<file path="config.mk">
export PLATFORM = ihp-sg13g2
export DESIGN_NAME = uart_tx
export DESIGN_NICKNAME = d
export VERILOG_FILES = /design/src/rtl/uart_pkg.sv /design/src/rtl/uart_tx_fifo.sv /design/src/rtl/uart_tx.sv
export SDC_FILE = /design/constraint.sdc
export NUM_CORES = 1
export LEC_CHECK = 0
export BUFFER_PORTS_ARGS = -buffer_cell sg13g2_buf_1
export CORE_MARGIN = 20
export CORE_UTILIZATION = 40
export CTS_BUF_LIST = sg13g2_buf_16
export DETAILED_ROUTE_END_ITERATION = 10
export PLACE_DENSITY_LB_ADDON = 0.25
export SLEW_MARGIN = 10
export SYNTH_ARGS = -nofsm -noshare
export SYNTH_HDL_FRONTEND = slang
export SYNTH_SLANG_ARGS = --single-unit
export TNS_END_PERCENT = 30
</file>
<file path="constraint.sdc">
create_clock -name clk -period 1.8 [get_ports clk]
set_input_delay 0.09 -clock clk [delete_from_list [all_inputs] [get_ports clk]]
set_output_delay 0.09 -clock clk [all_outputs]
set_load 0.02 [all_outputs]
</file>
<file path="src/rtl/uart_pkg.sv">
// Shared UART definitions for the transmit and receive paths:
// parity modes, FSM state encoding and baud divisor helper.
package uart_pkg;

  localparam int PAR_NONE = 0;
  localparam int PAR_EVEN = 1;
  localparam int PAR_ODD  = 2;

  localparam logic [2:0] ST_IDLE   = 3'd0;
  localparam logic [2:0] ST_START  = 3'd1;
  localparam logic [2:0] ST_DATA   = 3'd2;
  localparam logic [2:0] ST_PARITY = 3'd3;
  localparam logic [2:0] ST_STOP   = 3'd4;

  function automatic int clks_per_bit(input int clk_freq, input int baud);
    return clk_freq / baud;
  endfunction

endpackage

</file>
<file path="src/rtl/uart_tx_fifo.sv">
// Synchronous FIFO with registered occupancy and full/empty flags.
// The head entry is presented combinationally on rd_data.
module uart_tx_fifo #(
  parameter int WIDTH = 8,
  parameter int DEPTH = 4
) (
  input  logic             clk,
  input  logic             rst,
  input  logic             wr_en,
  input  logic [WIDTH-1:0] wr_data,
  input  logic             rd_en,
  output logic [WIDTH-1:0] rd_data,
  output logic             full,
  output logic             empty
);

  localparam int AW = $clog2(DEPTH);

  logic [WIDTH-1:0] mem [DEPTH];
  logic [AW-1:0]    wr_ptr;
  logic [AW-1:0]    rd_ptr;
  logic [AW:0]      count;
  logic [AW:0]      count_nxt;
  logic             do_wr;
  logic             do_rd;

  assign do_wr   = wr_en && !full;
  assign do_rd   = rd_en && !empty;
  assign rd_data = mem[rd_ptr];

  always_comb begin
    count_nxt = count;
    if (do_wr && !do_rd)
      count_nxt = count + 1'b1;
    else if (!do_wr && do_rd)
      count_nxt = count - 1'b1;
  end

  always_ff @(posedge clk or posedge rst) begin
    if (rst) begin
      wr_ptr <= '0;
      rd_ptr <= '0;
      count  <= '0;
      full   <= 1'b0;
      empty  <= 1'b1;
    end else begin
      if (do_wr)
        wr_ptr <= wr_ptr + 1'b1;
      if (do_rd)
        rd_ptr <= rd_ptr + 1'b1;
      count <= count_nxt;
      full  <= (count_nxt == (AW+1)'(DEPTH));
      empty <= (count_nxt == '0);
    end
  end

  // Storage needs no reset; validity is tracked by the pointers and count.
  always_ff @(posedge clk) begin
    if (do_wr)
      mem[wr_ptr] <= wr_data;
  end

endmodule

</file>
<file path="src/rtl/uart_tx.sv">
// Byte-oriented UART transmitter: FIFO-buffered bytes serialised LSB first
// with optional parity and one or two stop bits.
//
// state     | meaning
// ----------+-----------------------------------------------
// ST_IDLE   | line high, waiting for a queued byte
// ST_START  | start bit (low)
// ST_DATA   | eight data bits, LSB first
// ST_PARITY | parity bit (only when parity is enabled)
// ST_STOP   | one or two stop bits (high), then next byte or idle
module uart_tx
  import uart_pkg::*;
#(
  parameter int CLK_FREQ   = 12_000_000,
  parameter int BAUD       = 9600,
  parameter int PARITY     = 0,
  parameter int STOP_BITS  = 1,
  parameter int FIFO_DEPTH = 4
) (
  input  logic       clk,
  input  logic       rst,
  input  logic [7:0] tx_data,
  input  logic       tx_valid,
  output logic       tx_ready,
  output logic       tx,
  output logic       busy
);

  localparam int CPB = clks_per_bit(CLK_FREQ, BAUD);
  localparam int CW  = $clog2(CPB);
  localparam logic [CW-1:0] BAUD_LAST = CW'(CPB - 1);
  localparam logic          STOP_LAST = 1'(STOP_BITS - 1);

  logic [2:0]    state;
  logic [CW-1:0] baud_cnt;
  logic [2:0]    bit_idx;
  logic          stop_idx;
  logic [7:0]    shift;
  logic          par_bit;

  logic [7:0]    fifo_data;
  logic          fifo_full;
  logic          fifo_empty;
  logic          bit_end;
  logic          pop;
  logic          head_par;

  assign bit_end  = (baud_cnt == BAUD_LAST);
  assign head_par = (PARITY == PAR_ODD) ? ~^fifo_data : ^fifo_data;
  assign pop      = !fifo_empty &&
                    ((state == ST_IDLE) ||
                     (state == ST_STOP && bit_end && stop_idx == STOP_LAST));

  assign tx_ready = !fifo_full;
  assign busy     = (state != ST_IDLE) || !fifo_empty;

  uart_tx_fifo #(
    .WIDTH (8),
    .DEPTH (FIFO_DEPTH)
  ) u_fifo (
    .clk     (clk),
    .rst     (rst),
    .wr_en   (tx_valid),
    .wr_data (tx_data),
    .rd_en   (pop),
    .rd_data (fifo_data),
    .full    (fifo_full),
    .empty   (fifo_empty)
  );

  // tx is registered, so each transition drives the level of the upcoming bit.
  always_ff @(posedge clk or posedge rst) begin
    if (rst) begin
      state    <= ST_IDLE;
      baud_cnt <= '0;
      bit_idx  <= '0;
      stop_idx <= 1'b0;
      shift    <= '0;
      par_bit  <= 1'b0;
      tx       <= 1'b1;
    end else begin
      baud_cnt <= (state == ST_IDLE || bit_end) ? '0 : baud_cnt + 1'b1;
      case (state)
        ST_IDLE: begin
          if (pop) begin
            shift   <= fifo_data;
            par_bit <= head_par;
            state   <= ST_START;
            tx      <= 1'b0;
          end
        end
        ST_START: begin
          if (bit_end) begin
            state   <= ST_DATA;
            bit_idx <= '0;
            tx      <= shift[0];
          end
        end
        ST_DATA: begin
          if (bit_end) begin
            if (bit_idx == 3'd7) begin
              if (PARITY != PAR_NONE) begin
                state <= ST_PARITY;
                tx    <= par_bit;
              end else begin
                state    <= ST_STOP;
                stop_idx <= 1'b0;
                tx       <= 1'b1;
              end
            end else begin
              shift   <= shift >> 1;
              bit_idx <= bit_idx + 1'b1;
              tx      <= shift[1];
            end
          end
        end
        ST_PARITY: begin
          if (bit_end) begin
            state    <= ST_STOP;
            stop_idx <= 1'b0;
            tx       <= 1'b1;
          end
        end
        ST_STOP: begin
          if (bit_end) begin
            if (stop_idx != STOP_LAST) begin
              stop_idx <= stop_idx + 1'b1;
            end else if (pop) begin
              shift   <= fifo_data;
              par_bit <= head_par;
              state   <= ST_START;
              tx      <= 1'b0;
            end else begin
              state <= ST_IDLE;
            end
          end
        end
        default: begin
          state <= ST_IDLE;
          tx    <= 1'b1;
        end
      endcase
    end
  end

endmodule
</file>
* Word level (Yosys, flattened, before mapping) *
Memory sizes are Yosys's and may differ from the RTL's.
Cells that the tools add are included.

storage, ports and cells
  RAM bits = 32
  input bits = 11
  logic and storage cells = 98
  register bits after elaboration = 36
  memories = 1

operators by class
  mux-type cells = 38
  reductions and logical operators = 25
  $add $sub $neg = 7
  equality and inequality tests = 15
  bitwise logic cells = 1

memory list
  memory      depth  bits a word  rd ports  clocked after Yosys merged registers in  write ports  line                RTL
  u_fifo.mem  4      8            1         0                                        1            uart_tx_fifo.sv:19  logic [WIDTH-1:0] mem [DEPTH];

operators with widths
  cell                                                 count
  2-to-1 mux 8 bit                                     5
  2-to-1 mux 3 bit                                     12
  case mux 8 bit (3 select lines)                      1
  2-to-1 mux 1 bit                                     15
  case mux 3 bit (5 select lines)                      1
  AND reduction 5 bit                                  3
  inequality test 2 bit, second input constant         7
  adder 11 x 1 -> 11 bit, second input constant        1
  equality test 11 bit, second input constant          1
  2-to-1 mux 11 bit                                    1
  equality test 3 bit, second input constant           3
  nonzero test 3 bit                                   3
  logical AND 1 bit                                    7
  AND reduction 7 bit                                  1
  adder 3 x 1 -> 3 bit, second input constant          2
  equality test 3 x 2 -> 1 bit, second input constant  2
  zero test 3 bit                                      2
  case mux 3 bit (2 select lines)                      1
  case mux 1 bit (5 select lines)                      1
  adder 2 x 1 -> 2 bit, second input constant          2
  zero test 1 bit                                      4
  AND reduction 4 bit                                  1
  equality test 3 x 1 -> 1 bit, second input constant  1
  logical OR 1 bit                                     3
  other kinds (6)                                      6

* Logic depth before layout (Yosys ltp) *
Gate-level depths: netlist of run 1.

  depth in word-level cells = 10
  depth in mapped cells = 7
  depth with buffers taken out = 5

* Hierarchy *
From an unflattened synthesis of run 1, not the netlist that was laid out.

unflattened totals
  cells, all modules = 254
  area total of the unflattened synthesis = 5,749.8 um2

modules (own cells, without submodules)
  module        instances  cells an instance  seq. area each (um2)  area an instance (um2)
  uart_tx_fifo  1          120                2,008.5               3,309.4
  uart_tx       1          134                1,273.7               2,440.3

* Worst setup path before layout of run 1 *
OpenSTA, ideal clock, no wires.

  path kind = reg-to-reg
  from = register baud_cnt[5]
  to = register state[1]
  stages on the path, launching flop included = 6
  path slack = 0.584 ns
  clock period less this slack = 1.216 ns
  buffers on the path = 0
  setup time = 0.119 ns
  data arrival time = 1.097 ns
  path through = dfrbpq_1 -> nand3_1 -> or4_1 -> nor4_2 -> mux2_1 -> a21o_1

between the ends
  cells in the longest elaborated chain, start to end = 7

RTL lines
  what                                      line           RTL
  start, declared                           uart_tx.sv:35  logic [CW-1:0] baud_cnt;
  start signal, assigned                    uart_tx.sv:82  baud_cnt <= (state == ST_IDLE || bit_end) ? '0 : baud_cnt + 1'b1;
  equality test 11 bit *                    uart_tx.sv:48  assign bit_end = (baud_cnt == BAUD_LAST);
  logical AND 1 bit (2 in series)           uart_tx.sv:52  (state == ST_STOP && bit_end && stop_idx == STOP_LAST));
  logical OR 1 bit                          uart_tx.sv:51  ((state == ST_IDLE) ||
  logical AND 1 bit                         uart_tx.sv:50  assign pop = !fifo_empty &&
  inequality test 2 x 1 -> 1 bit (no line)  --
  AND reduction 7 bit (no line) *           --
  end signal, assigned                      uart_tx.sv:74  state <= ST_IDLE;
  end signal, assigned                      uart_tx.sv:88  state <= ST_START;
  end signal, assigned                      uart_tx.sv:94  state <= ST_DATA;
  end, declared                             uart_tx.sv:34  logic [2:0] state;

Every way passes the cells marked *; elsewhere a longest branch is shown, timed or not.
A chain may end at the register's enable or synchronous reset.

* Worst setup path after layout of run 1 *
  from = register state[1]
  to = register shift[4]

between the ends
  cells in the longest elaborated chain, start to end = 9

RTL lines
  what                             line                          RTL
  equality test 3 bit              uart_tx.sv:52, uart_tx.sv:83
  logical AND 1 bit (2 in series)  uart_tx.sv:52
  logical OR 1 bit                 uart_tx.sv:51
  logical AND 1 bit                uart_tx.sv:50
  2-to-1 mux 8 bit (3 in series)   --
  case mux 8 bit (3 select lines)  uart_tx.sv:83                 case (state)
  end signal, assigned             uart_tx.sv:86                 shift <= fifo_data;
  end signal, assigned             uart_tx.sv:111                shift <= shift >> 1;
  end signal, assigned             uart_tx.sv:129                shift <= fifo_data;
  end, declared                    uart_tx.sv:38                 logic [7:0] shift;

Parallel ways exist; a longest one is shown, timed or not. The select of a mux whose other input is x is not followed.

==> metrics.cfg, run 1 <==
[pwr]
power_frac_comb_pct = 13.1
pwr-share-clk_pct = 35.5
p_per_area_mw_per_mm2 = 774
irDropWorstVdd_mv = 8.63
p_sw_uw = 959
seq_power_share_pct = 51.4
intPower_mw = 4.45
p_leak_nw = 490
switching_share_pct = 17.7

[drt]
ant_nets = 0
dr_wl_metal3_um = 3590
drt_iter0_markers = 126
first_pass_iters = 4
dr_wl_metal4_um = 123
avgViaCountPerCell = 5.92
drc = 0
routed_wl_um = 8000
routedWlPerCell_um = 23.6
vias = 2007
wl_metal2_um = 4290

[sta]
worst_pin_slew_ns = 0.435
finalCritPeriodShare_pct = 79.8
clock_skew_ns = 0.00754
drv_fanout = 1
finalWorstSetupSlack_ns = 0.364
setup_violations = 0
max_freq_mhz = 696
slew_viol_final = 0
final.setup.tns_ns = 0
grt_setup_unrepaired = no
fin_crit_ns = 1.44
hold_viol = 0
relSlewSlack_pct = 82.7

[logic_synthesis]
yosysTopAreaCellShare_pct = 56.5
yosys-top-cells-area = dfrbpq_1 56%, mux2_1 16%, mux4_1 5.2%
synth_common_cells = 67 x dfrbpq_1, 50 x mux2_1, 19 x nor2_1
synth_warnings = 1
synth-seq-cells = 67
synthFlopType = dfrbpq_1
post_synth_inst_count = 259
synth_largest_area_cell = dfrbpq_1
yosysMostFrequentCell = dfrbpq_1
avgSynthCellArea_um2 = 22.4
synth_seq_area_share_pct = 56.5
mappedNetlistArea_mm2 = 0.00581
synth.distinct_cells = 32

[clocking]
hold_buffers = 0
clk_pin_slew_worst_paths_ns = 0.02
postCtsSetupBuffers = 0
tritoncts = done
h-tree-depth = 4
cts_made_buffers = 17
cts_sinks = 67
ctsResizeCount = 0
cts_max_path_buffers = 2
root_buffer = buf_16
clock_latency_ns = 0.21

[place]
placed_area_mm2 = 0.00615
numPortBuffers = 13
gp_congestion = 0.470
place_ws_ns = 0.360
dp.cells = 309
dp_hpwl_um = 5570

[status]
violations = max-fanout violations
status = complete, but fails checks

[worst_hold_path]
min_from = tx_data[1]
hold_path_class = in2reg
holdPathStages = 2

[cells_and_area]
n_antenna_cell = 0
num-fill-cells = 771
fin_cells = 339
drive_gt1_share_pct = 7.37
stdcell_area_mm2 = 0.00699
final_nets = 339
area_growth_pct = 20.4

[floorplanning]
io_pins = 14
taps = 0
core_area_mm2 = 0.0141
start_util_pct = 41.3
rows = 31
fp.dieH_um = 161
die-area_mm2 = 0.0258
die_w_um = 161

[setup_path]
r2r_start = state[1]$_DFFE_PP0P_
cp.required_ns = 1.89
reg2reg_to = shift[4]$_DFFE_PP0P_
r2r_slack_ns = 0.36
setup.worst_path.start = state[1]$_DFFE_PP0P_
reg2reg_depth = 6
start_kind = register
critPathKind = reg2reg
critPathArrivalTime_ns = 1.53
crit_end = shift[4]$_DFFE_PP0P_
path_max_fanout = 8
end_kind = register

[global_routing]
antenna_found_initial = 0
grt_overflow = 0
track_usage_pct = 4.68
grt_first_pass_wirelength_um = 13400
grt_start_max_net_pins = 17
grt_pass1_vias = 2188

[run]
max-cap-violations = 0

## power by group through the flow
stage / Clock, mW / Sequential [mW] / Combinational [mW]
after floorplan: 0 / 2.74 / 0.605
after global placement: 0 / 2.80 / 0.699
after detailed placement: 0 / 2.80 / 0.708
after CTS: 1.95 / 2.79 / 0.716
after global routing: 2.01 / 2.83 / 0.773
final: 1.92 / 2.78 / 0.708
## through the flow
stage               util (%)  power, mW  hold slack [ns]
floorplan                  -       3.34            0.219
global placement        43.7       3.50            0.279
detailed placement      43.7       3.51            0.281
CTS                     49.7       5.46           0.0971
global route            49.7       5.61            0.106
finish                  49.7       5.41            0.113
## sequential cells by signal, indices dropped and copies added, names as in the netlist
| register | count |
|---|---|
| u_fifo.full | 1 |
| u_fifo.empty | 1 |
| u_fifo.wr_ptr | 2 |
| tx | 1 |
| baud_cnt | 11 |
| u_fifo.count | 3 |
| state | 3 |
| u_fifo.rd_ptr | 2 |
| bit_idx | 3 |
| shift | 8 |
| u_fifo.mem | 32 |
## routing by layer
metal | part of all wire (%) | global-route usage [%]
Metal5 | 0 | 0
Metal4 | 1.5 | 0
Metal3 | 45 | 7.46
Metal2 | 54 | 11.7
## logic make-up (layout without fill, tap and decap cells)
family,count (synthesis),in the layout,share of synthesized area [%]
AO/OA/AOI/OAI,21,21,3.62
XOR/XNOR,17,17,4.25
buffers and inverters,19,68,2.50
flip-flops,67,67,56.5
multiplexers,58,58,20.9
other,1,32,0.125
AND/OR/NAND/NOR,76,76,12.1
## layout make-up
type	count	area, um2	share of cell area (%)
inverter	10	54.4	0.778
clock inverter	13	70.8	1.01
timing repair buffer	28	207	2.96
clock buffer	17	771	11.0
tie	32	232	3.32
sequential	67	3280	46.9
multi-input combinational	172	2380	34.0
## worst min path at each step
stage	end	slack [ns]
6_report	u_fifo.mem[2][1]$_DFFE_PP_	0.11
4_1_cts	u_fifo.mem[3][5]$_DFFE_PP_	0.1
2_1_floorplan	u_fifo.mem[0][0]$_DFFE_PP_	0.22
3_5_place_dp	u_fifo.rd_ptr[0]$_DFFE_PP0P_	0.28
5_1_grt	u_fifo.mem[3][5]$_DFFE_PP_	0.11
3_3_place_gp	u_fifo.rd_ptr[0]$_DFFE_PP0P_	0.28
## worst max-delay path, stage by stage, from the launching register on
cell,delay [ns]
dfrbpq_1,0.25
nand2b_1,0.13
nor3_1,0.30
a21oi_1,0.09
o21ai_1,0.11
buf_1,0.23
mux2_1,0.21
## cell usage in the layout (no fill, tap or decap)
| master | count |
|---|---|
| nor4_2 | 1 |
| nor2b_1 | 5 |
| buf_16 | 17 |
| nor2_2 | 3 |
| buf_1 | 26 |
| xor2_1 | 7 |
| o21ai_1 | 10 |
| a22oi_1 | 2 |
| tiehi | 32 |
| and4_1 | 1 |
| a21oi_1 | 5 |
| mux4_1 | 8 |
| nand4_1 | 4 |
| buf_2 | 2 |
| nor4_1 | 2 |
| a21o_1 | 3 |
| or4_1 | 1 |
| xnor2_1 | 10 |
| inv_1 | 23 |
| or2_1 | 1 |
| a221oi_1 | 1 |
| mux2_1 | 50 |
| dfrbpq_1 | 67 |
| and2_1 | 3 |
| and3_1 | 3 |
| nand2_1 | 10 |
| nor3_2 | 2 |
| nor3_1 | 3 |
| nand3_1 | 6 |
| nor2_1 | 19 |
| nand3b_1 | 1 |
| nand2b_1 | 11 |
No activity file was read; power rests on OpenSTA's default activity.
==> run 2, diff against run 1 <==
clock period = 1.39 ns   (was 1.8 ns; I/O delays follow)
==> run 2 against run 1 <==
Net effect: the run still ends with max-fanout violations unresolved; setup slack worse by 0.23 ns; die area stayed put; maximum frequency is 15% higher; critical path depth is 1 higher; clock power is 29% higher; first-iteration DRC count is 13% lower; power is 30% higher; non-clock buffer count is 7 higher; global-route usage is 0.15 points lower; largest power group unchanged; sequential share of layout area is 0.60 points lower.
==> metrics.cfg, run 2 (synthesis results as in run 1) <==
[status]
status = complete, but fails checks  ; unchanged
violations = max-fanout violations  ; unchanged

[place]
dp_hpwl_um = 5650  ; was 5570 um
place_ws_ns = 0.100  ; was 0.360 ns
numPortBuffers = 13  ; unchanged
gp_congestion = 0.469  ; was 0.470

[clocking]
h-tree-depth = 4  ; unchanged
cts_max_path_buffers = 2  ; unchanged
hold_buffers = 0  ; unchanged
postCtsSetupBuffers = 0  ; unchanged
cts_made_buffers = 17  ; unchanged
ctsResizeCount = 0  ; unchanged
tritoncts = done  ; unchanged
cts_sinks = 67  ; unchanged
clock_latency_ns = 0.21  ; about the same
root_buffer = buf_16  ; unchanged
clk_pin_slew_worst_paths_ns = 0.02  ; about the same

[cells_and_area]
top_register = u_fifo.mem  ; unchanged
final_nets = 346  ; was 339
drive_gt1_share_pct = 8.67  ; was 7.37%
num-fill-cells = 773  ; was 771
final_cell_mix = 67 x dfrbpq_1, 50 x mux2_1, 32 x tiehi  ; unchanged
n_antenna_cell = 0  ; unchanged
largest_reg_flops = 32  ; unchanged
top_regs = u_fifo.mem x32, baud_cnt x11, shift x8  ; unchanged
final_common_cell = dfrbpq_1  ; unchanged
area_growth_pct = 21.9  ; was 20.4%

[sta]
slew_viol_final = 0  ; unchanged
relSlewSlack_pct = 87.9  ; was 82.7%
clock_skew_ns = 0.00838  ; was 0.00754 ns
drv_fanout = 1  ; unchanged
finalWorstSetupSlack_ns = 0.137  ; was 0.364 ns
worst_pin_slew_ns = 0.305  ; was 0.435 ns
setup_violations = 0  ; unchanged
final.setup.tns_ns = 0  ; unchanged
grt_setup_unrepaired = no  ; unchanged
max_freq_mhz = 798  ; was 696 MHz
hold_viol = 0  ; unchanged
fin_crit_ns = 1.25  ; was 1.44 ns
finalCritPeriodShare_pct = 90.1  ; was 79.8%

[floorplanning]
fp.dieH_um = 161  ; unchanged
die_w_um = 161  ; unchanged
taps = 0  ; unchanged
rows = 31  ; unchanged
core_area_mm2 = 0.0141  ; unchanged
start_util_pct = 41.3  ; unchanged
die-area_mm2 = 0.0258  ; unchanged
io_pins = 14  ; unchanged

[global_routing]
track_usage_pct = 4.53  ; was 4.68%
antenna_found_initial = 0  ; unchanged
grt_first_pass_wirelength_um = 12900  ; was 13400 um
grt_pass1_vias = 2119  ; was 2188
grt_start_max_net_pins = 17  ; unchanged
grt_overflow = 0  ; unchanged

[setup_path]
reg2reg_depth = 7  ; was 6
end_kind = register  ; unchanged
cp.required_ns = 1.48  ; was 1.89 ns
critPathKind = reg2reg  ; unchanged
start_kind = register  ; unchanged
crit_chain = nand2b_1 -> or4_1 -> o21ai_1 -> buf_8 -> buf_1 -> nand4_1 -> nand3_1  ; was nand2b_1 -> nor3_1 -> a21oi_1 -> o21ai_1 -> buf_1 -> mux2_1
slowest_delay_ns = 0.24  ; was 0.30 ns
r2r_start = baud_cnt[1]$_DFF_PP0_  ; was state[1]$_DFFE_PP0P_
path_max_fanout = 8  ; unchanged
reg2reg_to = u_fifo.full$_DFF_PP0_  ; was shift[4]$_DFFE_PP0P_
slowest_stage = or4_1  ; was nor3_1
r2r_slack_ns = 0.14  ; was 0.36 ns
critPathArrivalTime_ns = 1.34  ; was 1.53 ns

[worst_hold_path]
min_from = tx_data[4]  ; was tx_data[1]
hold_path_class = in2reg  ; unchanged
holdPathStages = 2  ; unchanged
min_to = u_fifo.mem[3][4]$_DFFE_PP_  ; was u_fifo.mem[2][1]$_DFFE_PP_

[pwr]
irDropWorstVdd_mv = 9.53  ; was 8.63 mV
p_per_area_mw_per_mm2 = 991  ; was 774 mW/mm2
p_leak_nw = 485  ; was 490 nW

[drt]
drt_iter0_markers = 109  ; was 126
avgViaCountPerCell = 5.71  ; was 5.92
ant_nets = 0  ; unchanged
routedWlPerCell_um = 22.9  ; was 23.6 um
routed_wl_um = 7930  ; was 8000 um
first_pass_iters = 4  ; unchanged
drc = 0  ; unchanged
vias = 1975  ; was 2007

[run]
max-cap-violations = 0  ; unchanged

==> run 2: cell types whose count changed in the layout (fill, tap and decap cells not counted), sizes merged <==
cell,delta
buf,+7
==> run 2: critical path: cells and delay by family (launching register included) <==
kind | cells | cell delay, ns
AOI/OAI and AO/OA | 1 | 0.15
buffers and inverters | 2 | 0.25
DFF | 1 | 0.20
and+or+nand+nor | 4 | 0.55
==> run 2: layout make-up <==
class / instances / area [um2] / area share [%]
Clock inverter: 13 / 70.8 / 0.999
Multi-Input combinational cell: 172 / 2380 / 33.5
Timing Repair Buffer: 35 / 298 / 4.20
Clock buffer: 17 / 771 / 10.9
Sequential cell: 67 / 3280 / 46.3
Inverter: 10 / 54.4 / 0.768
Tie cell: 32 / 232 / 3.28
==> run 2: report_power, final <==
part / switching (mW) / internal [mW]
Combinational: 0.319 / 0.605
Clock: 0.693 / 1.79
Sequential: 0.228 / 3.38
Total: 1.24 / 5.78
==> run 2: worst max path at each step <==
stage	startpoint	to	slack, ns	cells past startpoint
after floorplan	baud_cnt[5]$_DFF_PP0_	state[1]$_DFFE_PP0P_	0.17	5
after CTS	baud_cnt[5]$_DFF_PP0_	bit_idx[2]$_DFFE_PP0P_	0.09	6
after global placement	baud_cnt[5]$_DFF_PP0_	bit_idx[2]$_DFFE_PP0P_	0.10	6
after detailed placement	baud_cnt[5]$_DFF_PP0_	bit_idx[2]$_DFFE_PP0P_	0.10	6
after global routing	baud_cnt[5]$_DFF_PP0_	bit_idx[2]$_DFFE_PP0P_	0.01	6
final	baud_cnt[1]$_DFF_PP0_	u_fifo.full$_DFF_PP0_	0.14	7
==> run 2: through the flow <==
step	instances	hold WS, ns	util [%]	instance area, um2	power (mW)
2_1_floorplan	290	0.199	-	6030	4.33
3_3_place_gp	316	0.279	44.3	6230	4.54
3_5_place_dp	316	0.278	44.3	6230	4.57
4_1_cts	346	0.0689	50.3	7080	7.08
5_1_grt	346	0.0688	50.4	7080	7.27
6_report	346	0.0897	50.4	7080	7.02
==> run 2: metal layers <==
layer | GRT usage [%] | wire length [um] | share of wire, % | up-vias
Metal4 | 0 | 85 | 1.1 | 0
Metal2 | 10.6 | 4270 | 54 | 842
Metal1 | - | - | - | 1107
Metal3 | 7.79 | 3570 | 45 | 26
Metal5 | 0 | 0 | 0 | -
==> run 3, diff against run 2 <==
PLACE_DENSITY = 0.69   (was default)
PLACE_DENSITY_LB_ADDON = default   (was 0.25)
==> run 3 against run 2 <==
Net effect: the flow still finishes with violations (max-fanout violations); sequential cell count unchanged; first-iteration DRC count increased by 13%; setup slack worse by 0.0082 ns; non-clock buffer count grew 3; clock skew shrank 0.0036 ns; power increased by 0.24%; sequential share of layout area down 0.083 points; combinational power increased by 1%; wire length increased by 4.9%; largest cell class unchanged; highest routed layer unchanged.
==> metrics.cfg, run 3 (synthesis results as in run 1) <==
[drt]
first_pass_iters = 4  ; unchanged
ant_nets = 0  ; unchanged
drt_iter0_markers = 123  ; was 109
routedWlPerCell_um = 23.8  ; was 22.9 um
drc = 0  ; unchanged
avgViaCountPerCell = 5.88  ; was 5.71
routed_wl_um = 8320  ; was 7930 um
vias = 2053  ; was 1975

[cells_and_area]
num-fill-cells = 759  ; was 773
n_antenna_cell = 0  ; unchanged
drive_gt1_share_pct = 8.88  ; was 8.67%
final_core_util_pct = 50.5  ; was 50.4%
ff_latch_area_mm2 = 0.00328  ; unchanged
top_register = u_fifo.mem  ; unchanged
largest_reg_flops = 32  ; unchanged
final_cell_mix = 67 x dfrbpq_1, 50 x mux2_1, 32 x tiehi  ; unchanged
final_common_cell = dfrbpq_1  ; unchanged
area_growth_pct = 22.1  ; was 21.9%
fin_cells = 349  ; was 346
multi_input_area_mm2 = 0.00238  ; unchanged
top_regs = u_fifo.mem x32, baud_cnt x11, shift x8  ; unchanged
final_nets = 349  ; was 346

[sta]
final.setup.tns_ns = 0  ; unchanged
fin_crit_ns = 1.26  ; was 1.25 ns
slew_viol_final = 0  ; unchanged
max_freq_mhz = 793  ; was 798 MHz
worst_pin_slew_ns = 0.336  ; was 0.305 ns
drv_fanout = 1  ; unchanged
grt_setup_unrepaired = no  ; unchanged
clock_skew_ns = 0.00479  ; was 0.00838 ns
hold_viol = 0  ; unchanged
relSlewSlack_pct = 86.6  ; was 87.9%
finalCritPeriodShare_pct = 90.7  ; was 90.1%
setup_violations = 0  ; unchanged

[floorplanning]
rows = 31  ; unchanged
fp.dieH_um = 161  ; unchanged
die_w_um = 161  ; unchanged
io_pins = 14  ; unchanged
taps = 0  ; unchanged
core_area_mm2 = 0.0141  ; unchanged
start_util_pct = 41.3  ; unchanged
die-area_mm2 = 0.0258  ; unchanged

[global_routing]
top_usage_layer = Metal2  ; unchanged
grt_util_metal3_pct = 7.42  ; was 7.79%
grt_overflow = 0  ; unchanged
antenna_found_initial = 0  ; unchanged
grt_first_pass_wirelength_um = 13500  ; was 12900 um
grt_start_max_net_pins = 17  ; unchanged
grt_pass1_vias = 2171  ; was 2119
metal2_usage_pct = 11.7  ; was 10.6%
use_metal4_pct = 0  ; unchanged
track_usage_pct = 4.65  ; was 4.53%

[clocking]
clk_pin_slew_worst_paths_ns = 0.02  ; about the same
cts_sinks = 67  ; unchanged
cts_max_path_buffers = 2  ; unchanged
clock_latency_ns = 0.21  ; about the same
hold_buffers = 0  ; unchanged
root_buffer = buf_16  ; unchanged
tritoncts = done  ; unchanged
cts_made_buffers = 17  ; unchanged
h-tree-depth = 4  ; unchanged

[run]
max-cap-violations = 0  ; unchanged

[setup_path]
critPathBufInv = 1  ; was 2
path_max_fanout = 8  ; unchanged
critPathArrivalTime_ns = 1.35  ; was 1.34 ns
end_kind = register  ; unchanged
reg2reg_to = shift[4]$_DFFE_PP0P_  ; was u_fifo.full$_DFF_PP0_
slowest_stage = or4_1  ; unchanged
crit_chain = nand3_1 -> or4_1 -> nand3b_1 -> o21ai_1 -> buf_4 -> mux2_1  ; was nand2b_1 -> or4_1 -> o21ai_1 -> buf_8 -> buf_1 -> nand4_1 -> nand3_1
start_kind = register  ; unchanged
cp.required_ns = 1.48  ; about the same
reg2reg_depth = 6  ; was 7
r2r_start = baud_cnt[5]$_DFF_PP0_  ; was baud_cnt[1]$_DFF_PP0_
path_delay_family = simple AND/OR/NAND/NOR gates  ; unchanged
slowest_delay_ns = 0.23  ; was 0.24 ns
critPathKind = reg2reg  ; unchanged
r2r_slack_ns = 0.13  ; was 0.14 ns

[pwr]
power_frac_comb_pct = 13.3  ; was 13.2%
p_sw_mw = 1.26  ; was 1.24 mW
intPower_mw = 5.77  ; was 5.78 mW
p_per_area_mw_per_mm2 = 991  ; about the same
power_mw = 7.03  ; was 7.02 mW
p_leak_nw = 487  ; was 485 nW
seq_power_share_pct = 51.4  ; was 51.5%
switching_share_pct = 17.9  ; was 17.7%
irDropWorstVdd_mv = 7.15  ; was 9.53 mV
pwr-share-clk_pct = 35.3  ; was 35.4%

[status]
violations = max-fanout violations  ; unchanged
status = complete, but fails checks  ; unchanged

[worst_hold_path]
holdPathStages = 2  ; unchanged
min_from = tx_data[7]  ; was tx_data[4]
hold_path_class = in2reg  ; unchanged
min_to = u_fifo.mem[1][7]$_DFFE_PP_  ; was u_fifo.mem[3][4]$_DFFE_PP_

[place]
numPortBuffers = 13  ; unchanged
dp_hpwl_um = 5810  ; was 5650 um
gp_congestion = 0.473  ; was 0.469
dp.cells = 316  ; unchanged

-- run 3: cell types whose count changed in the layout (fill, tap and decap cells not counted), sizes merged --
cell / before / now
buf: 52 / 55
-- run 3: area by class of cell --
cell class,count,share of cell area (%)
clock buffer,17,10.9
clock inverter,13,0.997
inverter,10,0.767
multi-input combinational,172,33.5
sequential,67,46.3
tie,32,3.27
timing repair buffer,38,4.37
-- run 3: repair_timing --
item / in CTS / in global routing
setup buffers: 0 / 3
setup endpoints to repair: 0 / 14
gates resized for setup: 0 / 1
-- run 3: worst max path at each step --
stage,startpoint,to,slack (ns),depth (start not counted)
global placement,baud_cnt[5]$_DFF_PP0_,bit_idx[2]$_DFFE_PP0P_,0.06,6
CTS,baud_cnt[5]$_DFF_PP0_,bit_idx[2]$_DFFE_PP0P_,0.03,6
floorplan,baud_cnt[5]$_DFF_PP0_,state[1]$_DFFE_PP0P_,0.17,5
finish,baud_cnt[5]$_DFF_PP0_,shift[4]$_DFFE_PP0P_,0.13,6
detailed placement,baud_cnt[5]$_DFF_PP0_,bit_idx[2]$_DFFE_PP0P_,0.06,6
global route,baud_cnt[5]$_DFF_PP0_,shift[4]$_DFFE_PP0P_,0.005,6
-- run 3: metrics by stage --
step	hold slack (ns)	setup slack [ns]	cell area, um2
CTS	0.0785	0.0264	7070
global route	0.0728	0.00452	7100
finish	0.0907	0.129	7100
global placement	0.287	0.0595	6230
detailed placement	0.281	0.0612	6230
floorplan	0.199	0.174	6030
-- run 3: power groups by stage --
| stage | Combinational, mW | Sequential [mW] | Clock (mW) |
|---|---|---|---|
| 6_report | 0.935 | 3.61 | 2.48 |
| 3_3_place_gp | 0.909 | 3.62 | 0 |
| 5_1_grt | 1.02 | 3.66 | 2.59 |
| 4_1_cts | 0.948 | 3.62 | 2.52 |
| 2_1_floorplan | 0.784 | 3.55 | 0 |
| 3_5_place_dp | 0.932 | 3.64 | 0 |
-- run 3: metal layers --
metal | vias to the layer above | wire [um] | share of wire (%)
Metal4 | 0 | 115 | 1.4
Metal1 | 1111 | - | -
Metal2 | 914 | 4590 | 55
Metal5 | - | 0 | 0
Metal3 | 28 | 3620 | 43
